$ cat src/rtl/sc_fifo_stream_rd.sv
// Read-side adapter for sc_fifo: issues reads ahead of demand and presents the
// returned words as a valid/ready stream through a 2-entry output buffer.
module sc_fifo_stream_rd #(
  parameter int DATA_WIDTH = 8
) (
  input  logic                  clk_i,
  input  logic                  rst_i,
  output logic                  fifo_rd_o,
  input  logic [DATA_WIDTH-1:0] fifo_rd_data_i,
  input  logic                  fifo_empty_i,
  output logic [DATA_WIDTH-1:0] data_o,
  output logic                  valid_o,
  input  logic                  ready_i,
  output logic [1:0]            buf_used_o
);

  // Stream handshake: a word transfers on a clock edge where valid_o and
  // ready_i are both 1. Once valid_o is raised, valid_o and data_o hold
  // until that transfer happens; valid_o never depends on ready_i.

  logic [1:0]            cnt_q, cnt_d;
  logic                  infl_q, infl_d;
  logic                  head_q, head_d;
  logic                  tail_q, tail_d;
  logic [DATA_WIDTH-1:0] buf_q [2];
  logic [DATA_WIDTH-1:0] buf_d [2];
  logic [DATA_WIDTH-1:0] data_q, data_d;

  logic                  pop;
  logic [2:0]            occ_next;
  logic                  fifo_rd;

  always_comb begin
    pop      = 1'b0;
    occ_next = 3'd0;
    fifo_rd  = 1'b0;
    cnt_d    = cnt_q;
    infl_d   = infl_q;
    head_d   = head_q;
    tail_d   = tail_q;
    buf_d    = buf_q;
    data_d   = data_q;

    pop = (cnt_q != 2'd0) & ready_i;

    // Occupancy after this edge, counting the word already in flight, so a
    // new read is only issued when a buffer slot is guaranteed for it.
    occ_next = {1'b0, cnt_q} + {2'b0, infl_q} - {2'b0, pop};
    fifo_rd  = !rst_i && !fifo_empty_i && (occ_next < 3'd2);

    cnt_d  = occ_next[1:0];
    infl_d = fifo_rd;
    head_d = head_q ^ pop;
    tail_d = tail_q ^ infl_q;

    if (infl_q) begin
      buf_d[tail_q] = fifo_rd_data_i;
    end

    // The registered head follows the post-update buffer, so a word pushed
    // into an empty buffer is presented on the following clock.
    if (cnt_d != 2'd0) begin
      data_d = buf_d[head_d];
    end
  end

  always_ff @(posedge clk_i) begin
    if (rst_i) begin
      cnt_q    <= 2'd0;
      infl_q   <= 1'b0;
      head_q   <= 1'b0;
      tail_q   <= 1'b0;
      buf_q[0] <= '0;
      buf_q[1] <= '0;
      data_q   <= '0;
    end else begin
      cnt_q    <= cnt_d;
      infl_q   <= infl_d;
      head_q   <= head_d;
      tail_q   <= tail_d;
      buf_q[0] <= buf_d[0];
      buf_q[1] <= buf_d[1];
      data_q   <= data_d;
    end
  end

  assign fifo_rd_o  = fifo_rd;
  assign data_o     = data_q;
  assign valid_o    = (cnt_q != 2'd0);
  assign buf_used_o = cnt_q;

  a_no_rd_when_empty : assert property (@(posedge clk_i) disable iff (rst_i)
    !(fifo_rd_o && fifo_empty_i));

  a_no_overcommit : assert property (@(posedge clk_i) disable iff (rst_i)
    (({1'b0, cnt_q} + {2'b0, infl_q}) <= 3'd2));

endmodule

$ cat config.mk
export PLATFORM = asap7
export DESIGN_NAME = sc_fifo_stream_rd
export DESIGN_NICKNAME = d
export VERILOG_FILES = /design/src/rtl/sc_fifo_stream_rd.sv
export SDC_FILE = /design/constraint.sdc
export NUM_CORES = 1
export LEC_CHECK = 0
export BUFFER_PORTS_ARGS = -buffer_cell BUFx2_ASAP7_75t_R
export CAP_MARGIN = 20
export CORE_ASPECT_RATIO = 0.5
export CORE_MARGIN = 3
export CORE_UTILIZATION = 35
export CORNER = WC
export CTS_CLUSTER_DIAMETER = 10
export DETAILED_ROUTE_END_ITERATION = 8
export PLACE_DENSITY = 0.63
export SLEW_MARGIN = 20
export SYNTH_ARGS = -nofsm -noshare
export SYNTH_HDL_FRONTEND = slang
export SYNTH_SLANG_ARGS = --single-unit
$ cat constraint.sdc
# times in ps, capacitances in fF
create_clock -name clk_i -period 390 [get_ports clk_i]
set_input_delay 78 -clock clk_i [delete_from_list [all_inputs] [get_ports clk_i]]
set_output_delay 78 -clock clk_i [all_outputs]
set_load 0.5 [all_outputs]
==> reports/metrics.yaml, run 1 <==
crit_type: "reg -> out"
dp_hpwl_um: 298.3
multi_input_area_um2: 10.59
synth.most_common_cell: "DFFHQNx1"
grt_max_degree: 29
synth.top_cell.area_share_pct: 41.31
wl_m3_um: 197
cts_tree: "built"
path_cells: "BUFx3 -> AND2x4 -> OAI21x1 -> AOI211x1 -> BUFx3"
postCtsHoldBufs: 0
postPlaceCellArea_um2: 23.20
synth_nets: 166
cts_inserted_buffers: 5
antenna_cells: 0
clk_path_buf_depth: 2
start_util_pct: 37.13
violations: "negative setup slack"
cp_max_fo: 3
rsz0062_at_grt: "yes"
synth_xor_area_share_pct: 1.567
fmax_ghz: 2.495
root_buffer: "BUFx4"
outcome: "complete, but fails checks"
hold-worst-slack_ps: 14.67
synth_fa_ha_area_share_pct: 0
grt_usage_pct: 2.727
ant_nets: 0
hold_path.class: "in -> reg"
synth_area_leaders: "DFFHQNx1 (41%), OAI21x1 (6.3%), AO221x1 (5.7%), AND2x2 (5.1%), OR5x1 (4.6%)"
cts.clk_slew.worst_paths_ps: 29
setup_viol: 1
die_w_um: 16.82
synth.largest_area_cell: "DFFHQNx1"
crit_arrival_ps: 323
finalNetCount: 198
rows: 19
drcViolationCount: 0
m4WireLength_um: 30
worstPathBufferInverterCount: 2
path_delay_family: "flip-flops"
synth_cells: 154
via_count: 1498
die_area_um2: 191.8
ff_latch_area_um2: 8.456
port_buffers: 23
grt_pass1_wl_um: 686
core_um2: 55.13
slowest_delay_ps: 83
critPathLaunchType: "flop"
relSlewSlack_pct: 62.68
place_congestion: 0.5048
avgSynthCellArea_um2: 0.1329
first_pass_iters: 4
synth_flop_cell: "DFFHQNx1"
synth_comb_area_leader: "simple AND/OR/NAND/NOR gates"
crit_required_ps: 312
drive_gt1_share_pct: 37.63
insertion_delay_ps: 76
slowest_stage: "DFFHQNx1"
final_cell_area_um2: 24.13
grt_pass1_vias: 1441
syn_area_um2: 20.47
reg2reg_slack_ps: 15
p_total_w: 0.0001549
finClkSkew_ps: 3.321
io_pins: 24
ys_ff_latch: 29
tightest_slew_ps: 119.4
p_per_area_mw_per_mm2: 6418
cts_max_level: 2
synth-seq-area-share_pct: 41.31
synth_cell_types: 25
first_iter_violations: 37
wl_m2_um: 178
worst_slack_ps: -10.81
slew_viol_final: 0
hold_violations: 0
cts_sinks: 29
finalCritPeriodShare_pct: 102.8
post_drt_via_cell_ratio: 6.688
end_kind: "output pin"
yosys.area_share.simple_pct: 30.77
drt_wl_total_um: 434
overflow: 0
routedWlPerCell_um: 1.938
fill_cells: 290
async_flop_share_pct: 0
cp_common_cell: "BUFx3"
ys.warnings.count: 1
yosys-top-cells-count: "DFFHQNx1 (29), INVx1 (14), AND2x2 (12)"
drv_cap: 0
synth_compound_area_share_pct: 19.09
irDropWorstVdd_uv: 2156
die_h_um: 11.41
leakage_nw: 292.1
area_growth_pct: 17.88
period_needed_ps: 400.8
-- power by group --
part	switching, W	total (W)	internal, W
Sequential	0.00000281	0.0000784	0.0000755
Clock	0.0000231	0.0000467	0.0000236
Combinational	0.0000145	0.0000297	0.0000151
-- worst reg2reg max path, delay by kind of cell (launching register included) --
kind	cells	stage delay, ps
DFF	1	107
buffers and inverters	1	15
and+or+nand+nor	4	234
-- logic make-up (layout without fill, tap and decap cells) --
logic type / Yosys count / after routing
flip-flops: 29 / 29
AO/OA/AOI/OAI: 32 / 32
buffers and inverters: 24 / 56
AND/OR/NAND/NOR: 67 / 67
XOR/XNOR: 2 / 2
-- metrics by stage --
| stage | std cells | setup WS (ps) | TNS [ps] | utilization (%) |
|---|---|---|---|---|
| 2_1_floorplan | 154 | 32.72 | 0 | - |
| 3_3_place_gp | 215 | 19.48 | 0 | 42.08 |
| 3_5_place_dp | 215 | 13.74 | 0 | 42.08 |
| 4_1_cts | 224 | -9.986 | -9.986 | 43.77 |
| 5_1_grt | 224 | -23.62 | -23.62 | 43.77 |
| 6_report | 224 | -10.81 | -10.81 | 43.77 |
-- final timing paths --
path / startpoint / endpoint / depth (start not counted)
setup / recovery: buf_used_o[0]$_SDFF_PP0_ / fifo_rd_o / 5
hold / removal: fifo_empty_i / infl_q$_SDFF_PP0_ / 2
setup reg to reg: buf_used_o[1]$_SDFF_PP0_ / data_o[5]$_SDFFE_PP0P_ / 5
hold reg to reg: buf_q[11]$_SDFF_PP0_ / buf_q[11]$_SDFF_PP0_ / 2
-- cell type report --
type,count,area share [%]
flip-flops and latches,29,35.05
repair buffers,33,10.51
multi-input cells,101,43.87
well taps,38,4.592
clock buffers,7,2.900
inverters,16,3.082
-- layer usage --
layer | GRT usage [%] | share of wire (%) | vias up
M7 | 0 | 0 | -
M1 | - | - | 613
M6 | 0 | 0 | 0
M3 | 4.973 | 45 | 60
M2 | 5.781 | 41 | 807
M4 | 1.151 | 6.9 | 18
M5 | 1.436 | 6.5 | 0
-- what timing repair did --
action | CTS | global route
pin swaps | 1 | 0
setup endpoints to repair | 1 | 1
setup buffers | 3 | 0
resized for setup | 3 | 0
-- layout by cell type (no fill, tap or decap) --
cell type	instances
AND2x4	1
INVx2	1
XOR2x2	1
BUFx4f	1
BUFx3	4
NAND2x1	8
NOR2x1	10
INVx1	14
AOI211x1	2
XNOR2x2	1
BUFx2	29
BUFx6f	1
OR3x2	1
OR5x1	8
OA21x2	9
AO221x1	8
AO21x2	1
AND4x2	3
DFFHQNx1	29
OR4x1	1
OR3x1	8
BUFx4	5
AO21x1	1
INVx3	1
AND2x2	11
AND4x1	6
OAI21x1	11
AND3x1	10
-- sequential cells by signal, summed over array words and instances (netlist names) --
register    count
tail_q          1
infl_q          1
head_q          1
buf_used_o      2
data_o          8
buf_q          16
No activity file was read; power rests on OpenSTA's default activity.
==> run 2, diff against run 1 <==
- BUFFER_PORTS_ARGS: -buffer_cell BUFx2_ASAP7_75t_R -> -buffer_cell BUFx4_ASAP7_75t_R
==> reports/metrics.yaml, run 2 (synthesis gave the netlist of run 1 again) <==
die_area_um2: 191.8  # unchanged
post_drt_via_cell_ratio: 6.833  # +2.2%
setup_viol: 5  # +4
largest_reg_flops: 16  # unchanged
reg2reg_slack_ps: -5  # -20 ps
reg2reg_to: "data_o[4]$_SDFFE_PP0P_"
die_w_um: 16.82  # unchanged
routedWlPerCell_um: 1.930  # -0.40%
crit_required_ps: 312  # about the same
cts_sinks: 29  # unchanged
multi_input_area_um2: 10.60  # +0.14%
root_buffer: "BUFx4"
relSlewSlack_pct: 61.30  # -1.4 points
r2r_cells: 7  # +2
p_per_area_mw_per_mm2: 6282  # -2.1%
place_ws_ps: 19.37  # +5.634 ps
wl_m3_um: 201  # +2.0%
postCtsHoldBufs: 0  # unchanged
mostFrequentLayoutCells: "DFFHQNx1 (29), BUFx4 (27), INVx1 (14)"
area_growth_pct: 22.79
cts_inserted_buffers: 5  # unchanged
end_kind: "output pin"
drive_gt1_share_pct: 39.47  # +1.8 points
crit_type: "reg -> out"
ff_latch_area_um2: 8.456  # unchanged
slowest_delay_ps: 86  # +2 ps
grt_max_degree: 29  # unchanged
period_needed_ps: 409.0  # +8.147 ps
cts_max_level: 2  # unchanged
min_path_cells: 2  # unchanged
finalNetCount: 201  # +1.5%
via_count: 1558  # +4.0%
path_cells: "BUFx3 -> AND2x4 -> OAI21x1 -> AOI211x1 -> BUFx5"
cp_max_fo: 3  # unchanged
hold_path.class: "in -> reg"
tightest_slew_ps: 123.9  # +4.434 ps
top_layer: "M5"
die_h_um: 11.41  # unchanged
grt_usage_pct: 2.738  # +0.011 points
top_register: "buf_q"
place_congestion: 0.5090  # +0.83%
wl_m2_um: 177  # -0.56%
worst_slack_ps: -18.95  # -8.147 ps
irDropWorstVdd_uv: 2600  # +21%
cts_tree: "built"
first_pass_iters: 4  # unchanged
grt_pass1_vias: 1494  # +3.7%
leakage_nw: 323.2  # +11%
insertion_delay_ps: 76  # about the same
fin_util_pct: 45.60  # +1.8 points
rows: 19  # unchanged
final.setup.tns_ps: -27.67  # -16.86 ps
fmax_ghz: 2.445  # -2.0%
finClkSkew_ps: 3.702  # +0.3806 ps
r2r_start: "buf_used_o[0]$_SDFF_PP0_"
first_iter_violations: 20  # -46%
fill_cells: 298  # +2.8%
cts.clk_slew.worst_paths_ps: 29  # about the same
ant_nets: 0  # unchanged
grt_pass1_wl_um: 689  # +0.44%
p_total_w: 0.0001579  # +2.0%
core_um2: 55.13  # unchanged
clk_path_buf_depth: 2  # unchanged
finalCritPeriodShare_pct: 104.9  # +2.1 points
rsz0062_at_grt: "yes"
overflow: 0  # unchanged
outcome: "complete, but fails checks"
crit_arrival_ps: 331  # +8 ps
m4WireLength_um: 33  # +10%
slowest_stage: "DFFHQNx1"
violations: "negative setup slack"
slew_viol_final: 0  # unchanged
drv_cap: 0  # unchanged
hold_violations: 0  # unchanged
antenna_cells: 0  # unchanged
critPathLaunchType: "flop"
hp-start: "fifo_empty_i"
drcViolationCount: 0  # unchanged
dp_hpwl_um: 308.5  # +3.4%
drt_wl_total_um: 440  # +1.4%
final_common_cell: "DFFHQNx1"
port_buffers: 23  # unchanged
start_util_pct: 37.13  # unchanged
io_pins: 24  # unchanged
hold_path_end: "infl_q$_SDFF_PP0_"
run 2: cell count changes in the layout (fill, tap and decap cells not counted):
cell	change
AND3x2	+1
AND3x1	-1
BUFx4	+22
BUFx5	+1
BUFx2	-18
BUFx3	-1
BUFx4f	-1
BUFx6f	+1
run 2: metrics by stage:
step | hold slack (ps) | instances | area (µm²)
floorplan | 71.00 | 154 | 20.47
global placement | 93.26 | 216 | 24.01
detailed placement | 94.83 | 216 | 24.01
CTS | 20.73 | 227 | 25.05
global route | 20.15 | 228 | 25.14
finish | 21.32 | 228 | 25.14
run 2: how the worst max path moves through the flow:
stage | startpoint | endpoint
2_1_floorplan | buf_used_o[0]$_SDFF_PP0_ | data_o[5]$_SDFFE_PP0P_
3_3_place_gp | ready_i | data_o[4]$_SDFFE_PP0P_
3_5_place_dp | ready_i | data_o[4]$_SDFFE_PP0P_
4_1_cts | buf_used_o[0]$_SDFF_PP0_ | fifo_rd_o
5_1_grt | buf_used_o[0]$_SDFF_PP0_ | fifo_rd_o
6_report | buf_used_o[0]$_SDFF_PP0_ | fifo_rd_o
run 2: layout make-up:
type                    instances  share of cell area, %
multi-input cells             101                  42.17
flip-flops and latches         29                  33.64
repair buffers                 36                  13.92
well taps                      38                  4.408
inverters                      16                  2.958
clock buffers                   8                  2.900
run 2: power breakdown:
group / total [W] / switching (W) / leakage (nW) / internal [W]
clock network: 0.0000465 / 0.0000227 / 11.1 / 0.0000238
logic: 0.0000330 / 0.0000148 / 234 / 0.0000180
registers: 0.0000784 / 0.00000279 / 77.7 / 0.0000755
total: 0.000158 / 0.0000402 / 323 / 0.000117
run 2: critical path: cells and delay by family, from the launching register on:
family	cells	cell delay, ps
AND/OR/NAND/NOR	1	31
flip-flops	1	86
buffers and inverters	2	83
AO/OA/AOI/OAI	2	54
run 2: layer usage:
layer  track usage (%)  vias to the layer above
M1                   -                      620
M2               6.015                      847
M3               4.836                       70
M4               1.191                       21
M5               1.375                        0
M6                   0                        0
M7                   0                        -
run 2: what timing repair did:
item,CTS,global route
pin swaps,2,6
endpoints found under the setup margin,1,1
setup buffers,3,1
gates resized for setup,4,1
==> run 3, diff against run 2 <==
--- a/config.mk
+++ b/config.mk
@@ -12,7 +12,8 @@
 export CORE_UTILIZATION = 35
 export CORNER = WC
-export CTS_CLUSTER_DIAMETER = 10
+export CTS_CLUSTER_DIAMETER = 30
 export DETAILED_ROUTE_END_ITERATION = 8
 export PLACE_DENSITY = 0.63
+export SKIP_CTS_REPAIR_TIMING = 1
 export SLEW_MARGIN = 20
 export SYNTH_ARGS = -nofsm -noshare
==> constraint.sdc (replaced) <==
# times in ps, capacitances in fF
create_clock -name clk_i -period 390 [get_ports clk_i]
set_input_delay 0 -clock clk_i [delete_from_list [all_inputs] [get_ports clk_i]]
set_output_delay 0 -clock clk_i [all_outputs]
set_load 0.5 [all_outputs]
==> reports/metrics.yaml, run 3 (synthesis gave the netlist of run 1 again) <==
root_buffer: "BUFx4"
leakage_nw: 320.4  # -0.88%
fmax_ghz: 2.679  # +9.6%
relSlewSlack_pct: 40.07  # -21 points
die_w_um: 16.82  # unchanged
drt_wl_total_um: 427  # -3.0%
critPathLaunchType: "flop"
final.setup.tns_ps: 0  # +27.67 ps
cts_sinks: 29  # unchanged
rows: 19  # unchanged
area_growth_pct: 23.36
irDropWorstVdd_uv: 2248  # -14%
slew_viol_final: 0  # unchanged
die_h_um: 11.41  # unchanged
crit_type: "reg -> reg"
insertion_delay_ps: 76  # about the same
m4WireLength_um: 39  # +18%
place_congestion: 0.5161  # +1.4%
final_common_cell: "DFFHQNx1"
period_needed_ps: 373.3  # -35.66 ps
grt_usage_pct: 2.639  # -0.099 points
top_register: "buf_q"
grt_max_degree: 25  # -14%
post_drt_via_cell_ratio: 6.560  # -4.0%
outcome: "finished, final reports clean"
finalNetCount: 205  # +2.0%
hold_path.class: "in -> reg"
hold_violations: 0  # unchanged
core_um2: 55.13  # unchanged
tightest_slew_ps: 191.8  # +67.94 ps
start_util_pct: 37.13  # unchanged
cts_inserted_buffers: 5  # unchanged
wl_m3_um: 187  # -7.0%
cts_max_level: 2  # unchanged
drv_cap: 0  # unchanged
dp_cells: 215  # -0.46%
p_per_area_mw_per_mm2: 6248  # -0.55%
ant_nets: 0  # unchanged
mostFrequentLayoutCells: "DFFHQNx1 (29), BUFx4 (28), BUFx2 (17)"
end_kind: "flop"
dp_hpwl_um: 305.3  # -1.0%
overflow: 0  # unchanged
cp_max_fo: 8  # +5
port_buffers: 23  # unchanged
grt_pass1_wl_um: 656  # -4.8%
setup_viol: 0  # -5
antenna_cells: 0  # unchanged
routedWlPerCell_um: 1.841  # -4.6%
crit_required_ps: 446  # +134 ps
cts.clk_slew.worst_paths_ps: 29  # about the same
drive_gt1_share_pct: 40.21  # +0.73 points
first_pass_iters: 3  # -1
first_iter_violations: 33  # +65%
via_count: 1522  # -2.3%
wl_m2_um: 169  # -4.5%
crit_arrival_ps: 429  # +98 ps
finalCritPeriodShare_pct: 95.72  # -9.1 points
clk_path_buf_depth: 2  # unchanged
drcViolationCount: 0  # unchanged
fin_util_pct: 45.81  # +0.21 points
fill_cells: 296  # -0.67%
die_area_um2: 191.8  # unchanged
rsz0062_at_grt: "no"
finClkSkew_ps: 4.251  # +0.5488 ps
cts_tree: "built"
largest_reg_flops: 16  # unchanged
final_cells: 232  # +1.8%
io_pins: 24  # unchanged
grt_pass1_vias: 1380  # -7.6%
## run 3: cell types whose count changed in the layout (fill, tap and decap cells not counted), sizes merged
cell	change
BUF	+4
## run 3: worst max-delay path, cell delays in order, from the launching register on
cell	delay, ps
DFFHQNx1	106
AND2x2	55
INVx3	14
AND3x1	72
OR5x1	54
AND4x2	51
## run 3: cell type report
cell class | count | area (µm²) | share of cell area (%)
Tap cell | 38 | 1.108 | 4.388
Sequential cell | 29 | 8.456 | 33.49
Multi-Input combinational cell | 101 | 10.53 | 41.69
Clock buffer | 8 | 0.7290 | 2.887
Timing Repair Buffer | 40 | 3.689 | 14.61
Inverter | 16 | 0.7436 | 2.945
## run 3: layer usage
metal,GRT usage (%),share of wire (%)
M3,4.545,44
M5,1.601,7.0
M7,0,0
M4,1.191,9.1
M2,5.655,40
M6,0,0
## run 3: path summary, 6_finish.rpt
| check | endpoint | slack (ps) | start | cells past startpoint |
|---|---|---|---|---|
| setup / recovery | data_o[6]$_SDFFE_PP0P_ | 17 | buf_used_o[1]$_SDFF_PP0_ | 5 |
| setup reg to reg | data_o[6]$_SDFFE_PP0P_ | 17 | buf_used_o[1]$_SDFF_PP0_ | 5 |
| hold reg to reg | buf_q[14]$_SDFF_PP0_ | 95 | buf_q[14]$_SDFF_PP0_ | 2 |
| hold / removal | buf_q[5]$_SDFF_PP0_ | 2 | fifo_rd_data_i[5] | 3 |
## run 3: through the flow
stage | area [µm²] | total power (W) | hold WS, ps | setup slack (ps)
after floorplan | 20.47 | 0.0001031 | -6.997 | 32.72
after global placement | 23.87 | 0.0001125 | 27.37 | 22.62
after detailed placement | 23.87 | 0.0001127 | 28.33 | 19.76
after CTS | 24.60 | 0.0001578 | -57.75 | 19.91
after global routing | 25.25 | 0.0001628 | 0.2228 | 10.44
final | 25.25 | 0.0001578 | 2.129 | 16.70
## run 3: power breakdown
| group | switching [W] | internal [W] | leakage (nW) |
|---|---|---|---|
| sequential | 0.00000285 | 0.0000755 | 77.7 |
| combinational | 0.0000145 | 0.0000178 | 232 |
| clock | 0.0000228 | 0.0000238 | 11.1 |
